## src/rtl/byte_packer_if.sv

```systemverilog
// Byte-in / word-out stream signals of byte_packer, grouped for port binding.
// The slave modport is the packer's side; master is the environment driving it.
interface byte_packer_if;
    logic        i_valid;
    logic        o_ready;
    logic [7:0]  i_data;
    logic        i_last;
    logic        o_valid;
    logic        i_ready;
    logic [31:0] o_data;
    logic [3:0]  o_keep;
    logic        o_last;

    modport slave (
        input  i_valid,
        input  i_data,
        input  i_last,
        input  i_ready,
        output o_ready,
        output o_valid,
        output o_data,
        output o_keep,
        output o_last
    );

    modport master (
        output i_valid,
        output i_data,
        output i_last,
        output i_ready,
        input  o_ready,
        input  o_valid,
        input  o_data,
        input  o_keep,
        input  o_last
    );
endinterface

```

## src/rtl/byte_packer.sv

```systemverilog
// Packs a byte stream into little-endian 32-bit words with lane keeps; partial
// words close on i_last, or are flushed after FLUSH_TIMEOUT idle cycles.
module byte_packer #(
    parameter int unsigned FLUSH_TIMEOUT = 16
) (
    input  logic          clk,
    input  logic          reset,
    byte_packer_if.slave  bus
);
    localparam int unsigned IW = (FLUSH_TIMEOUT > 0) ? $clog2(FLUSH_TIMEOUT + 1) : 1;
    localparam logic [IW-1:0] IDLE_MAX = IW'(FLUSH_TIMEOUT);

    logic [23:0]   acc;
    logic [1:0]    cnt;
    logic [IW-1:0] idle;

    logic [31:0] data_q;
    logic [3:0]  keep_q;
    logic        last_q;
    logic        valid_q;

    logic        out_free;
    logic        accept;
    logic        complete;
    logic        flush;
    logic [3:0]  keep_part;
    logic [3:0]  keep_full;
    logic [31:0] word_part;
    logic [31:0] word_full;
    logic [2:0]  cnt_inc;

    assign out_free    = !valid_q || bus.i_ready;
    assign bus.o_ready = out_free;
    assign accept      = bus.i_valid && out_free;
    assign complete    = accept && ((cnt == 2'd3) || bus.i_last);
    assign flush       = (FLUSH_TIMEOUT != 0) && (cnt != 2'd0) && (idle == IDLE_MAX)
                         && !accept && out_free;

    assign cnt_inc   = {1'b0, cnt} + 3'd1;
    assign keep_part = 4'((5'd1 << cnt) - 5'd1);
    assign keep_full = 4'((5'd1 << cnt_inc) - 5'd1);

    // Lanes at or above cnt are masked so stale accumulator bits never leak out.
    always_comb begin
        word_part = {8'h00, acc & {{8{keep_part[2]}}, {8{keep_part[1]}}, {8{keep_part[0]}}}};
        word_full = word_part;
        case (cnt)
            2'd0:    word_full[7:0]   = bus.i_data;
            2'd1:    word_full[15:8]  = bus.i_data;
            2'd2:    word_full[23:16] = bus.i_data;
            default: word_full[31:24] = bus.i_data;
        endcase
    end

    always_ff @(posedge clk) begin
        if (reset) begin
            acc <= '0;
            cnt <= '0;
        end else if (complete || flush) begin
            acc <= '0;
            cnt <= '0;
        end else if (accept) begin
            case (cnt)
                2'd0:    acc[7:0]   <= bus.i_data;
                2'd1:    acc[15:8]  <= bus.i_data;
                default: acc[23:16] <= bus.i_data;
            endcase
            cnt <= cnt + 2'd1;
        end
    end

    // Saturates at IDLE_MAX, so a flush held off by backpressure stays armed.
    always_ff @(posedge clk) begin
        if (reset || accept || flush || (cnt == 2'd0)) begin
            idle <= '0;
        end else if (idle != IDLE_MAX) begin
            idle <= idle + 1'b1;
        end
    end

    always_ff @(posedge clk) begin
        if (reset) begin
            data_q  <= '0;
            keep_q  <= '0;
            last_q  <= 1'b0;
            valid_q <= 1'b0;
        end else if (complete) begin
            data_q  <= word_full;
            keep_q  <= keep_full;
            last_q  <= bus.i_last;
            valid_q <= 1'b1;
        end else if (flush) begin
            data_q  <= word_part;
            keep_q  <= keep_part;
            last_q  <= 1'b0;
            valid_q <= 1'b1;
        end else if (bus.i_ready) begin
            valid_q <= 1'b0;
        end
    end

    assign bus.o_valid = valid_q;
    assign bus.o_data  = data_q;
    assign bus.o_keep  = keep_q;
    assign bus.o_last  = last_q;
endmodule

```

## src/flat_wrapper.sv

```systemverilog
// flat-port wrapper written by rule: the top's interface ports become plain ports
module byte_packer_flat 
#(
    parameter int unsigned FLUSH_TIMEOUT = 16
)
  (clk, reset, bus_i_valid, bus_i_data, bus_i_last, bus_i_ready, bus_o_ready, bus_o_valid, bus_o_data, bus_o_keep, bus_o_last);
  byte_packer_if bus_i ();
  input  logic clk;
  input  logic reset;
  input wire logic [$bits(bus_i.i_valid)-1:0] bus_i_valid;
  input wire logic [$bits(bus_i.i_data)-1:0] bus_i_data;
  input wire logic [$bits(bus_i.i_last)-1:0] bus_i_last;
  input wire logic [$bits(bus_i.i_ready)-1:0] bus_i_ready;
  output wire logic [$bits(bus_i.o_ready)-1:0] bus_o_ready;
  output wire logic [$bits(bus_i.o_valid)-1:0] bus_o_valid;
  output wire logic [$bits(bus_i.o_data)-1:0] bus_o_data;
  output wire logic [$bits(bus_i.o_keep)-1:0] bus_o_keep;
  output wire logic [$bits(bus_i.o_last)-1:0] bus_o_last;
  assign bus_i.i_valid = bus_i_valid;
  assign bus_i.i_data = bus_i_data;
  assign bus_i.i_last = bus_i_last;
  assign bus_i.i_ready = bus_i_ready;
  assign bus_o_ready = bus_i.o_ready;
  assign bus_o_valid = bus_i.o_valid;
  assign bus_o_data = bus_i.o_data;
  assign bus_o_keep = bus_i.o_keep;
  assign bus_o_last = bus_i.o_last;
  byte_packer #(.FLUSH_TIMEOUT(FLUSH_TIMEOUT)) u_core (.clk(clk), .reset(reset), .bus(bus_i));
endmodule
```

## config.mk

```make
export PLATFORM = asap7
export DESIGN_NAME = byte_packer_flat
export DESIGN_NICKNAME = d
export VERILOG_FILES = /design/src/rtl/byte_packer_if.sv /design/src/rtl/byte_packer.sv /design/src/flat_wrapper.sv
export SDC_FILE = /design/constraint.sdc
export NUM_CORES = 1
export LEC_CHECK = 0
export BUFFER_PORTS_ARGS = -buffer_cell BUFx3_ASAP7_75t_R
export CORE_ASPECT_RATIO = 0.6
export CORE_MARGIN = 2
export CORE_UTILIZATION = 62
export CORNER = TC
export CTS_CLUSTER_DIAMETER = 5
export DETAILED_ROUTE_END_ITERATION = 8
export PLACE_DENSITY = 0.89
export SLEW_MARGIN = 5
export SYNTH_ARGS = -nofsm -noshare
export SYNTH_HDL_FRONTEND = slang
export SYNTH_SLANG_ARGS = --single-unit
```

## constraint.sdc

```tcl
# times in ps, capacitances in fF
create_clock -name clk -period 600 [get_ports clk]
set_input_delay 30 -clock clk [delete_from_list [all_inputs] [get_ports clk]]
set_output_delay 30 -clock clk [all_outputs]
set_load 5 [all_outputs]
```

==> flow_metrics.env, run 1 <==
export IMPL_cap_violations=0
export IMPL_ff2ff_path_depth=4
export IMPL_dpl_hpwl_um=735
export IMPL_die_w_um=15.6
export IMPL_syn_area_per_cell_um2=0.136
export IMPL_crit_chain="NAND2x2, NAND3x1, OA211x2, AO32x1"
export IMPL_power_density_nw_per_um2=4940
export IMPL_cts_tree="built"
export IMPL_route_detailed_drc=0
export IMPL_die_h_um=11.0
export IMPL_via_count=3578
export IMPL_min_period_ps=445
export IMPL_vias_per_cell=7.68
export IMPL_crit_buf_inv=0
export IMPL_setup_violations=0
export IMPL_initial_core_util_pct=64.3
export IMPL_clkPwrFrac_pct=31.9
export IMPL_cpPeakStageDelay_ps=116
export IMPL_maxSlewViolCount=0
export IMPL_leakage_uw=0.0539
export IMPL_crit_slowest_cell="DFFHQNx1"
export IMPL_hold_class="input pin to flip-flop"
export IMPL_synth_area_top_cells="DFFHQNx1 40%, OA211x2 14%, OA31x2 8.3%"
export IMPL_worst_r2r_endpoint="u_core.bus.o_last"
export IMPL_grt_overflow=0
export IMPL_synth_seq_cells=69
export IMPL_hold_path_startpoint="bus_i_last"
export IMPL_ios=52
export IMPL_cp_required_ps=652
export IMPL_path_max_fanout=29
export IMPL_drt_total_wl_mm=1.05
export IMPL_cpLargestDelayFamily="simple AND/OR/NAND/NOR gates"
export IMPL_netSwitchingPower_uw=82.5
export IMPL_drive_gt1_share_pct=48.6
export IMPL_wl_m2_um=409
export IMPL_fmax_mhz=2250
export IMPL_die_area_um2=171
export IMPL_vdd_drop_max_v=0.00135
export IMPL_worst_slew_pin_slew_ps=233
export IMPL_path_class="flip-flop to flip-flop"
export IMPL_grt_pass1_wl_mm=1.67
export IMPL_maxSlewHeadroom_pct=27.2
export IMPL_synth_nets=381
export IMPL_cts_setup_buffers=0
export IMPL_path_clk_slew_ps=24
export IMPL_synth_most_common_cell="DFFHQNx1"
export IMPL_synth_cell_types=30
export IMPL_reg2reg_slack_ps=155
export IMPL_cts_sinks=69
export IMPL_p_seq_share_pct=53.2
export IMPL_startpoint_type="flip-flop"
export IMPL_diodes=0
export IMPL_crit_cells=4
export IMPL_synth_top_area_share_pct=40.1
export IMPL_worst_setup_path_end_kind="flip-flop"
export IMPL_clock_latency_ps=64
export IMPL_grt_use_total_pct=7.54
export IMPL_synthTopCellsByCount="69 x DFFHQNx1, 62 x OA211x2, 59 x INVx1"
export IMPL_yosys_warnings=1
export IMPL_wl_per_cell_um=2.25
export IMPL_holdPathEnd="u_core.bus.o_last"
export IMPL_hold_viol=0
export IMPL_yosys_area_top_type="DFFHQNx1"
export IMPL_grt_pass1_vias=3201
export IMPL_postSynthCellCount=368
export IMPL_switching_share_pct=30.1
export IMPL_cts_resized=0
export IMPL_status="finished, final reports clean"
export IMPL_async_flop_share_pct=0
export IMPL_dp_cells=439
export IMPL_final_nets=424
export IMPL_drt_iter0_markers=74
export IMPL_ant_nets=0
export IMPL_io_buffers=51
export IMPL_nFillCells=386
export IMPL_ys_flop_type="DFFHQNx1"
export IMPL_synth_yosys_seq_area_share_pct=40.1
export IMPL_m4_length_um=155
export IMPL_cp_arrival_ps=496
export IMPL_internal_power_uw=192
export IMPL_areaGrowthSynthToFinish_pct=10.8
export IMPL_grt_max_degree=36
export IMPL_rsz0062_at_grt="false"
export IMPL_power_frac_comb_pct=14.8
export IMPL_cts_buffers=9
export IMPL_hold_buffers=11
export IMPL_cts_root_buf="BUFx4"
export IMPL_rows=25
export IMPL_instances_no_fill=466
export IMPL_syn_area_um2=50.2
export IMPL_cts_buffer_depth=2
export IMPL_drtPass1Iterations=4
export IMPL_setup_tns_ps=0
export IMPL_fin_worst_skew_ps=3.87
export IMPL_gp_congestion=0.581
export IMPL_r2r_start="u_core.cnt[1]"
export IMPL_worst_hold_path_num_cells=3
export IMPL_min_period_over_period_pct=74.1
export IMPL_cts_htree_levels=3
export IMPL_final_core_util_pct=71.2
export IMPL_route_m3_wl_um=448
export IMPL_coreArea_um2=78.0
==> layer usage <==
metal	vias up	global-route usage, %	share of wire [%]
M1	1380	-	-
M5	2	2.29	3.1
M2	1860	17.8	39
M7	-	0	0
M3	298	13.0	43
M6	0	0	0.19
M4	38	3.85	15
==> through the flow <==
stage          power, µW  worst slack (ps)  cell area [µm²]  hold WS (ps)
3_5_place_dp         191               169             53.2          50.4
5_1_grt              281               143             55.6          5.72
3_3_place_gp         191               177             53.2          50.6
4_1_cts              274               169             55.6          8.33
2_1_floorplan        186               340             50.2          37.0
6_report             275               155             55.6          9.45
==> power groups by stage <==
stage,logic [µW],registers (µW),clock network [µW]
6_report,40.7,146,87.7
5_1_grt,42.6,146,92.4
4_1_cts,40.7,146,87.7
3_5_place_dp,39.3,152,0
3_3_place_gp,38.8,152,0
2_1_floorplan,35.0,151,0
==> flip-flops by register name (all words and copies together), names as in the netlist <==
register            flops
u_core.acc             24
u_core.bus.o_data      32
u_core.bus.o_keep       4
u_core.bus.o_last       1
u_core.bus.o_valid      1
u_core.cnt              2
u_core.idle             5
==> cell usage in the layout, fill, tap and decap left out <==
master,count
INVx3,4
BUFx2,11
INVx5,2
AOI21x1,1
AOI211x1,5
OR2x4,1
AND2x2,21
DFFHQNx1,69
NOR2x2,1
OAI21x1,3
AO21x1,12
XOR2x2,1
BUFx4,9
OR2x2,3
OR3x1,2
NAND3x1,1
INVx6,1
OA31x2,19
NAND2x2,1
AOI22x1,5
AO32x1,9
XNOR2x2,2
BUFx3,51
OA211x2,62
INVx1,59
NOR2x1,8
AND4x2,2
AND4x1,12
NAND2x1,19
AND3x1,9
OA21x2,11
==> worst reg2reg max path: stages (launching register included) <==
cell      delay (ps)
DFFHQNx1         116
NAND2x2           56
NAND3x1          115
OA211x2          104
AO32x1            42
==> layout make-up <==
cell class	count	area [µm²]	share of cell area, %
multi-input combinational	210	24.6	44.3
inverter	59	2.58	4.64
clock inverter	7	0.612	1.10
clock buffer	9	0.919	1.65
sequential	69	20.1	36.2
tap	50	1.46	2.62
timing repair buffer	62	5.26	9.47
==> worst max path at each step <==
stage / from / to / slack, ps
6_report: u_core.cnt[1] / u_core.bus.o_last / 155
5_1_grt: u_core.cnt[1] / u_core.bus.o_last / 143
4_1_cts: u_core.cnt[1] / u_core.bus.o_last / 169
3_5_place_dp: u_core.cnt[1] / u_core.bus.o_last / 169
3_3_place_gp: u_core.cnt[1] / u_core.bus.o_last / 177
2_1_floorplan: u_core.cnt[1] / u_core.acc[14] / 340
==> kinds of logic (layout without fill, tap and decap cells) <==
kind of cell    after synthesis  in the layout  share of synthesized area [%]
compound gates              127            127                           33.2
xor+xnor                      3              3                          0.959
flops                        69             69                           40.1
buf+inv                      89            137                           10.8
simple gates                 80             80                           14.9
(Power assumes the default switching activity.)
==> inputs of run 2 (changes only) <==
--- a/config.mk
+++ b/config.mk
@@ -5,14 +5,15 @@
 export SDC_FILE = /design/constraint.sdc
 export NUM_CORES = 1
 export LEC_CHECK = 0
+export ABC_AREA = 1
 export BUFFER_PORTS_ARGS = -buffer_cell BUFx3_ASAP7_75t_R
 export CORE_ASPECT_RATIO = 0.6
 export CORE_MARGIN = 2
-export CORE_UTILIZATION = 62
+export CORE_UTILIZATION = 59
 export CORNER = TC
 export CTS_CLUSTER_DIAMETER = 5
 export DETAILED_ROUTE_END_ITERATION = 8
-export PLACE_DENSITY = 0.89
+export PLACE_DENSITY = 0.85
 export SLEW_MARGIN = 5
 export SYNTH_ARGS = -nofsm -noshare
 export SYNTH_HDL_FRONTEND = slang
==> constraint.sdc (replaced) <==
# times in ps, capacitances in fF
create_clock -name clk -period 430 [get_ports clk]
set_input_delay 21.5 -clock clk [delete_from_list [all_inputs] [get_ports clk]]
set_output_delay 21.5 -clock clk [all_outputs]
set_load 5 [all_outputs]
==> run 2 against run 1 <==
Flip-flop and latch count is the same. Power rose by 50%. Critical path depth increased by 3. Register-to-register slack lost 73 ps. Critical path type unchanged. Largest cell class unchanged. Largest power group unchanged.
==> flow_metrics.env, run 2 <==
export IMPL_status="finished, final reports clean"
export IMPL_dpl_hpwl_um=804
export IMPL_setup_violations=0
export IMPL_synth_simple_area_share_pct=28.3
export IMPL_synth_compound_area_share_pct=22.9
export IMPL_ys_flop_type="DFFHQNx1"
export IMPL_r2r_start="u_core.cnt[1]"
export IMPL_multi_input_area_um2=28.9
export IMPL_grt_pass1_vias=3447
export IMPL_fmax_mhz=2870
export IMPL_min_period_ps=348
export IMPL_cts_root_buf="BUFx4"
export IMPL_drt_iter0_markers=82
export IMPL_nFillCells=444
export IMPL_worst_setup_path_end_kind="flip-flop"
export IMPL_path_clk_slew_ps=23
export IMPL_synth_most_common_cell="NAND2x1"
export IMPL_coreArea_um2=90.9
export IMPL_worst_slack_ps=82.1
export IMPL_cpPeakStageDelay_ps=88
export IMPL_io_buffers=51
export IMPL_cts_htree_levels=3
export IMPL_die_w_um=16.5
export IMPL_p_total_uw=413
export IMPL_use_m2_pct=18.2
export IMPL_cts_resized=0
export IMPL_ff2ff_path_depth=7
export IMPL_postSynthCellCount=470
export IMPL_largest_reg_flops=32
export IMPL_vdd_drop_max_v=0.00214
export IMPL_cp_required_ps=478
export IMPL_yosys_warnings=1
export IMPL_regArea_um2=20.1
export IMPL_layout_commonest_cell="NAND2x1"
export IMPL_synth_comb_area_leader="simple AND/OR/NAND/NOR gates"
export IMPL_drtPass1Iterations=4
export IMPL_rows=27
export IMPL_synth_area_top_cells="DFFHQNx1 36%, NAND2x1 13%, AOI21x1 10%"
export IMPL_die_h_um=11.5
export IMPL_crit_buf_inv=2
export IMPL_via_count=3952
export IMPL_crit_start="u_core.cnt[1]"
export IMPL_syn_area_per_cell_um2=0.118
export IMPL_synth_adder_area_share_pct=0
export IMPL_synth_cell_types=24
export IMPL_cts_tree="built"
export IMPL_reg2reg_slack_ps=82
export IMPL_synth_yosys_seq_area_share_pct=36.2
export IMPL_yosys_area_top_type="DFFHQNx1"
export IMPL_cpLargestDelayFamily="buffers and inverters"
export IMPL_initial_core_util_pct=61.1
export IMPL_hold_viol=0
export IMPL_use_m3_pct=11.0
export IMPL_clock_latency_ps=64
export IMPL_synth_top_area_share_pct=36.2
export IMPL_syn_area_um2=55.6
export IMPL_worst_slew_pin_slew_ps=144
export IMPL_diodes=0
export IMPL_maxSlewViolCount=0
export IMPL_endpoint="u_core.bus.o_data[25]"
export IMPL_route_detailed_drc=0
export IMPL_ant_nets=0
export IMPL_rsz0062_at_grt="false"
export IMPL_path_max_fanout=34
export IMPL_leakage_uw=0.0583
export IMPL_ios=52
export IMPL_min_period_over_period_pct=80.9
export IMPL_grt_busiest_layer="M2"
export IMPL_wl_per_cell_um=1.85
export IMPL_cp_arrival_ps=395
export IMPL_setup_tns_ps=0
export IMPL_cts_buffer_depth=2
export IMPL_grt_max_degree=35
export IMPL_drt_total_wl_mm=1.08
export IMPL_cts_sinks=69
export IMPL_fin_worst_skew_ps=4.51
export IMPL_crit_slowest_cell="DFFHQNx1"
export IMPL_instances_no_fill=585
export IMPL_final_area_um2=62.5
export IMPL_place_area_um2=59.5
export IMPL_grt_use_total_pct=7.04
export IMPL_crit_cells=7
export IMPL_synthTopCellsByCount="83 x NAND2x1, 72 x INVx1, 69 x DFFHQNx1"
export IMPL_synth_xor_area_share_pct=0.866
export IMPL_cap_violations=0
export IMPL_cts_setup_buffers=0
export IMPL_grt_overflow=0
export IMPL_cpMostUsedCell="AOI21x1"
export IMPL_startpoint_type="flip-flop"
export IMPL_async_flop_share_pct=0
export IMPL_grt_pass1_wl_mm=1.74
export IMPL_hold_buffers=12
export IMPL_m4_usage_pct=3.31
export IMPL_cts_buffers=9
export IMPL_final_cell_mix="83 x NAND2x1, 72 x INVx1, 69 x DFFHQNx1"
export IMPL_drive_gt1_share_pct=21.7
export IMPL_synth_seq_cells=69
export IMPL_die_area_um2=190
export IMPL_synth_nets=483
export IMPL_hold_class="input pin to flip-flop"
export IMPL_areaGrowthSynthToFinish_pct=12.4
export IMPL_final_nets=539
export IMPL_maxSlewHeadroom_pct=55.0
export IMPL_crit_chain="NAND2x2, INVx3, NOR2x1, AOI21x1, BUFx3, NAND2x1, AOI21x1"
export IMPL_worst_r2r_endpoint="u_core.bus.o_data[25]"
export IMPL_power_density_nw_per_um2=6610
export IMPL_gp_congestion=0.555
export IMPL_dp_cells=553
export IMPL_post_place_ws_ps=89.1
export IMPL_path_class="flip-flop to flip-flop"
export IMPL_vias_per_cell=6.76
==> run 2: worst min path at each step <==
stage | cells after the start | slack (ps) | end | startpoint
finish | 2 | 3 | u_core.bus.o_data[9] | reset
global route | 4 | 1 | u_core.acc[10] | bus_i_data[2]
CTS | 4 | 0.2 | u_core.acc[8] | bus_i_data[0]
detailed placement | 1 | 53 | u_core.bus.o_last | u_core.bus.o_last
global placement | 1 | 52 | u_core.bus.o_last | u_core.bus.o_last
floorplan | 2 | 31 | u_core.acc[15] | bus_i_data[7]
==> run 2: layout make-up <==
type,count,area share (%)
Tap cell,54,2.52
Multi-Input combinational cell,293,46.3
Sequential cell,69,32.2
Timing Repair Buffer,77,10.6
Clock buffer,11,2.36
Inverter,76,5.46
Clock inverter,5,0.583
==> run 2: metal layers <==
layer  up-vias  routed length (µm)
M2        2080                 463
M3         259                 440
M5           0                  32
M7           -                   0
M4          31                 148
M6           0                   0
M1        1582                   -
==> run 2: worst register-to-register path, stage by stage, from the launching register on <==
cell and delay [ps]:
DFFHQNx1 88, NAND2x2 24, INVx3 42, NOR2x1 29
AOI21x1 25, BUFx3 63, NAND2x1 43, AOI21x1 17
==> run 2: kinds of logic (layout without fill, tap and decap cells) <==
group,after synthesis,after routing
compound gates,115,115
xor+xnor,3,3
simple gates,175,175
buf+inv,108,169
flops,69,69
==> run 2: stage by stage <==
stage / utilization (%) / hold WS [ps]
after floorplan: - / 31.0
after global placement: 65.4 / 51.9
after detailed placement: 65.4 / 52.6
after CTS: 68.4 / 0.215
after global routing: 68.7 / 1.00
final: 68.7 / 3.04
==> run 2: where the power goes <==
group	internal [µW]	switching, µW	total (µW)	leakage, µW
combinational	23.4	49.4	72.8	0.0408
sequential	196	3.25	199	0.0152
clock	69.5	71.5	141	0.00231
==> inputs of run 3 (changes only) <==
--- a/config.mk
+++ b/config.mk
@@ -5,15 +5,15 @@
 export SDC_FILE = /design/constraint.sdc
 export NUM_CORES = 1
 export LEC_CHECK = 0
-export ABC_AREA = 1
+export ABC_AREA = 0
 export BUFFER_PORTS_ARGS = -buffer_cell BUFx3_ASAP7_75t_R
 export CORE_ASPECT_RATIO = 0.6
 export CORE_MARGIN = 2
-export CORE_UTILIZATION = 59
+export CORE_UTILIZATION = 52
 export CORNER = TC
 export CTS_CLUSTER_DIAMETER = 5
 export DETAILED_ROUTE_END_ITERATION = 8
-export PLACE_DENSITY = 0.85
+export PLACE_DENSITY = 0.8
 export SLEW_MARGIN = 5
 export SYNTH_ARGS = -nofsm -noshare
 export SYNTH_HDL_FRONTEND = slang
==> constraint.sdc (replaced) <==
# times in ps, capacitances in fF
create_clock -name clk -period 300 [get_ports clk]
set_input_delay 15 -clock clk [delete_from_list [all_inputs] [get_ports clk]]
set_output_delay 15 -clock clk [all_outputs]
set_load 5 [all_outputs]
==> run 3 against run 2 <==
Power rose by 43%. Final cell count fell by 16%. Via count fell by 4.6%. Wire length rose by 4.7%. Sequential power rose by 47%. Utilization fell by 5.8 points. Clock-buffer cell count rose by 2. Flip-flop and latch count did not move. Combinational power rose by 22%. Global-route usage barely moved. Critical endpoint is now u_core.acc[0].
==> flow_metrics.env, run 3 (synthesis results as in run 1) <==
export IMPL_fin_worst_skew_ps=3.87
export IMPL_multi_input_area_um2=24.6
export IMPL_vias_per_cell=7.69
export IMPL_maxSlewViolCount=0
export IMPL_maxSlewHeadroom_pct=56.7
export IMPL_vdd_drop_max_v=0.00317
export IMPL_drtPass1Iterations=3
export IMPL_die_w_um=16.7
export IMPL_crit_buf_inv=0
export IMPL_rows=27
export IMPL_crit_slowest_cell="OA211x2"
export IMPL_cts_resized=0
export IMPL_status="finished, final reports clean"
export IMPL_grt_pass1_vias=3303
export IMPL_cpPeakStageDelay_ps=69
export IMPL_cp_arrival_ps=343
export IMPL_cts_buffer_depth=2
export IMPL_clock_latency_ps=63
export IMPL_final_nets=445
export IMPL_dpl_hpwl_um=794
export IMPL_worst_setup_path_end_kind="flip-flop"
export IMPL_cts_buffers=9
export IMPL_largest_reg_flops=32
export IMPL_dp_cells=455
export IMPL_path_clk_slew_ps=21
export IMPL_worst_slew_pin_slew_ps=138
export IMPL_p_total_uw=590
export IMPL_setup_tns_ps=0
export IMPL_crit_chain="OA21x2, OAI21x1, OA211x2, OA211x2"
export IMPL_route_detailed_drc=0
export IMPL_drive_gt1_share_pct=50.9
export IMPL_die_area_um2=194
export IMPL_startpoint_type="flip-flop"
export IMPL_route_m3_wl_um=488
export IMPL_nFillCells=463
export IMPL_coreArea_um2=91.7
export IMPL_cts_setup_buffers=0
export IMPL_rsz0062_at_grt="false"
export IMPL_cts_htree_levels=3
export IMPL_ios=52
export IMPL_cap_violations=0
export IMPL_grt_max_degree=28
export IMPL_gp_congestion=0.608
export IMPL_drt_total_wl_mm=1.14
export IMPL_regArea_um2=20.1
export IMPL_grt_overflow=0
export IMPL_drt_iter0_markers=105
export IMPL_path_max_fanout=27
export IMPL_hold_viol=0
export IMPL_leakage_uw=0.0571
export IMPL_holdWs_ps=2.53
export IMPL_grt_use_total_pct=7.04
export IMPL_wl_m2_um=455
export IMPL_initial_core_util_pct=54.7
export IMPL_diodes=0
export IMPL_m4_length_um=157
export IMPL_min_period_over_period_pct=95.3
export IMPL_cts_root_buf="BUFx4"
export IMPL_min_period_ps=286
export IMPL_place_area_um2=54.4
export IMPL_final_cell_mix="69 x DFFHQNx1, 63 x BUFx3, 62 x OA211x2"
export IMPL_hold_class="input pin to flip-flop"
export IMPL_cts_tree="built"
export IMPL_setup_violations=0
export IMPL_cts_sinks=69
export IMPL_areaGrowthSynthToFinish_pct=15.1
export IMPL_io_buffers=51
export IMPL_fmax_mhz=3500
export IMPL_layout_commonest_cell="DFFHQNx1"
export IMPL_hold_buffers=20
export IMPL_grt_pass1_wl_mm=1.75
export IMPL_path_class="flip-flop to flip-flop"
export IMPL_instances_no_fill=490
export IMPL_via_count=3770
export IMPL_wl_per_cell_um=2.32
export IMPL_die_h_um=11.6
export IMPL_cpLargestDelayFamily="compound AO/OA/AOI/OAI gates"
export IMPL_cp_required_ps=357
export IMPL_final_area_um2=57.8
export IMPL_power_density_nw_per_um2=10200
export IMPL_cpMostUsedCell="OA211x2"
export IMPL_ant_nets=0
## run 3: cell count changes in the layout (fill, tap and decap cells not counted), moves of 6 or more
| cell | previous run | this run |
|---|---|---|
| OA31x2 | 0 | 19 |
| NAND2x1 | 83 | 19 |
| AND2x2 | 1 | 21 |
| AO32x1 | 0 | 9 |
| OAI21x1 | 39 | 3 |
| INVx1 | 72 | 59 |
| AOI21x1 | 48 | 1 |
| AND4x1 | 1 | 12 |
| OA211x2 | 0 | 62 |
| AO21x1 | 18 | 12 |
| OR3x1 | 42 | 2 |
| NOR2x1 | 38 | 8 |
## run 3: final cells by class
class	instances	share of cell area, %
Timing Repair Buffer	83	12.1
Tap cell	54	2.73
Multi-Input combinational cell	210	42.6
Clock buffer	13	3.03
Clock inverter	2	0.252
Inverter	59	4.47
Sequential cell	69	34.8
## run 3: worst register-to-register path, stage delays in order (launching register included)
cell and delay (ps):
DFFHQNx1 68, OA21x2 54, OAI21x1 25, OA211x2 69
OA211x2 66
## run 3: final timing paths
kind | startpoint | end | slack [ps] | cells past startpoint
worst max-delay path | u_core.bus.o_valid | u_core.acc[0] | 14 | 4
worst min-delay path | reset | u_core.bus.o_valid | 3 | 4
worst max register to register | u_core.bus.o_valid | u_core.acc[0] | 14 | 4
worst min register to register | u_core.bus.o_last | u_core.bus.o_last | 67 | 2
## run 3: report_power, final
group / switching, µW / internal [µW]
sequential: 7.00 / 285
clock: 96.7 / 113
combinational: 51.0 / 37.7
## run 3: stage by stage
stage	setup slack [ps]	util (%)
after detailed placement	25.3	59.3
after global placement	30.7	59.3
after global routing	6.97	63.0
final	14.1	63.0
after CTS	22.2	63.0
after floorplan	40.2	-
## run 3: routing by layer
| metal | GRT usage (%) | up-vias | share of wire (%) |
|---|---|---|---|
| M7 | 0 | - | 0 |
| M6 | 0 | 0 | 0.18 |
| M5 | 1.62 | 2 | 2.6 |
| M4 | 3.77 | 41 | 14 |
| M3 | 12.3 | 286 | 43 |
| M2 | 16.8 | 2020 | 40 |
| M1 | - | 1421 | - |
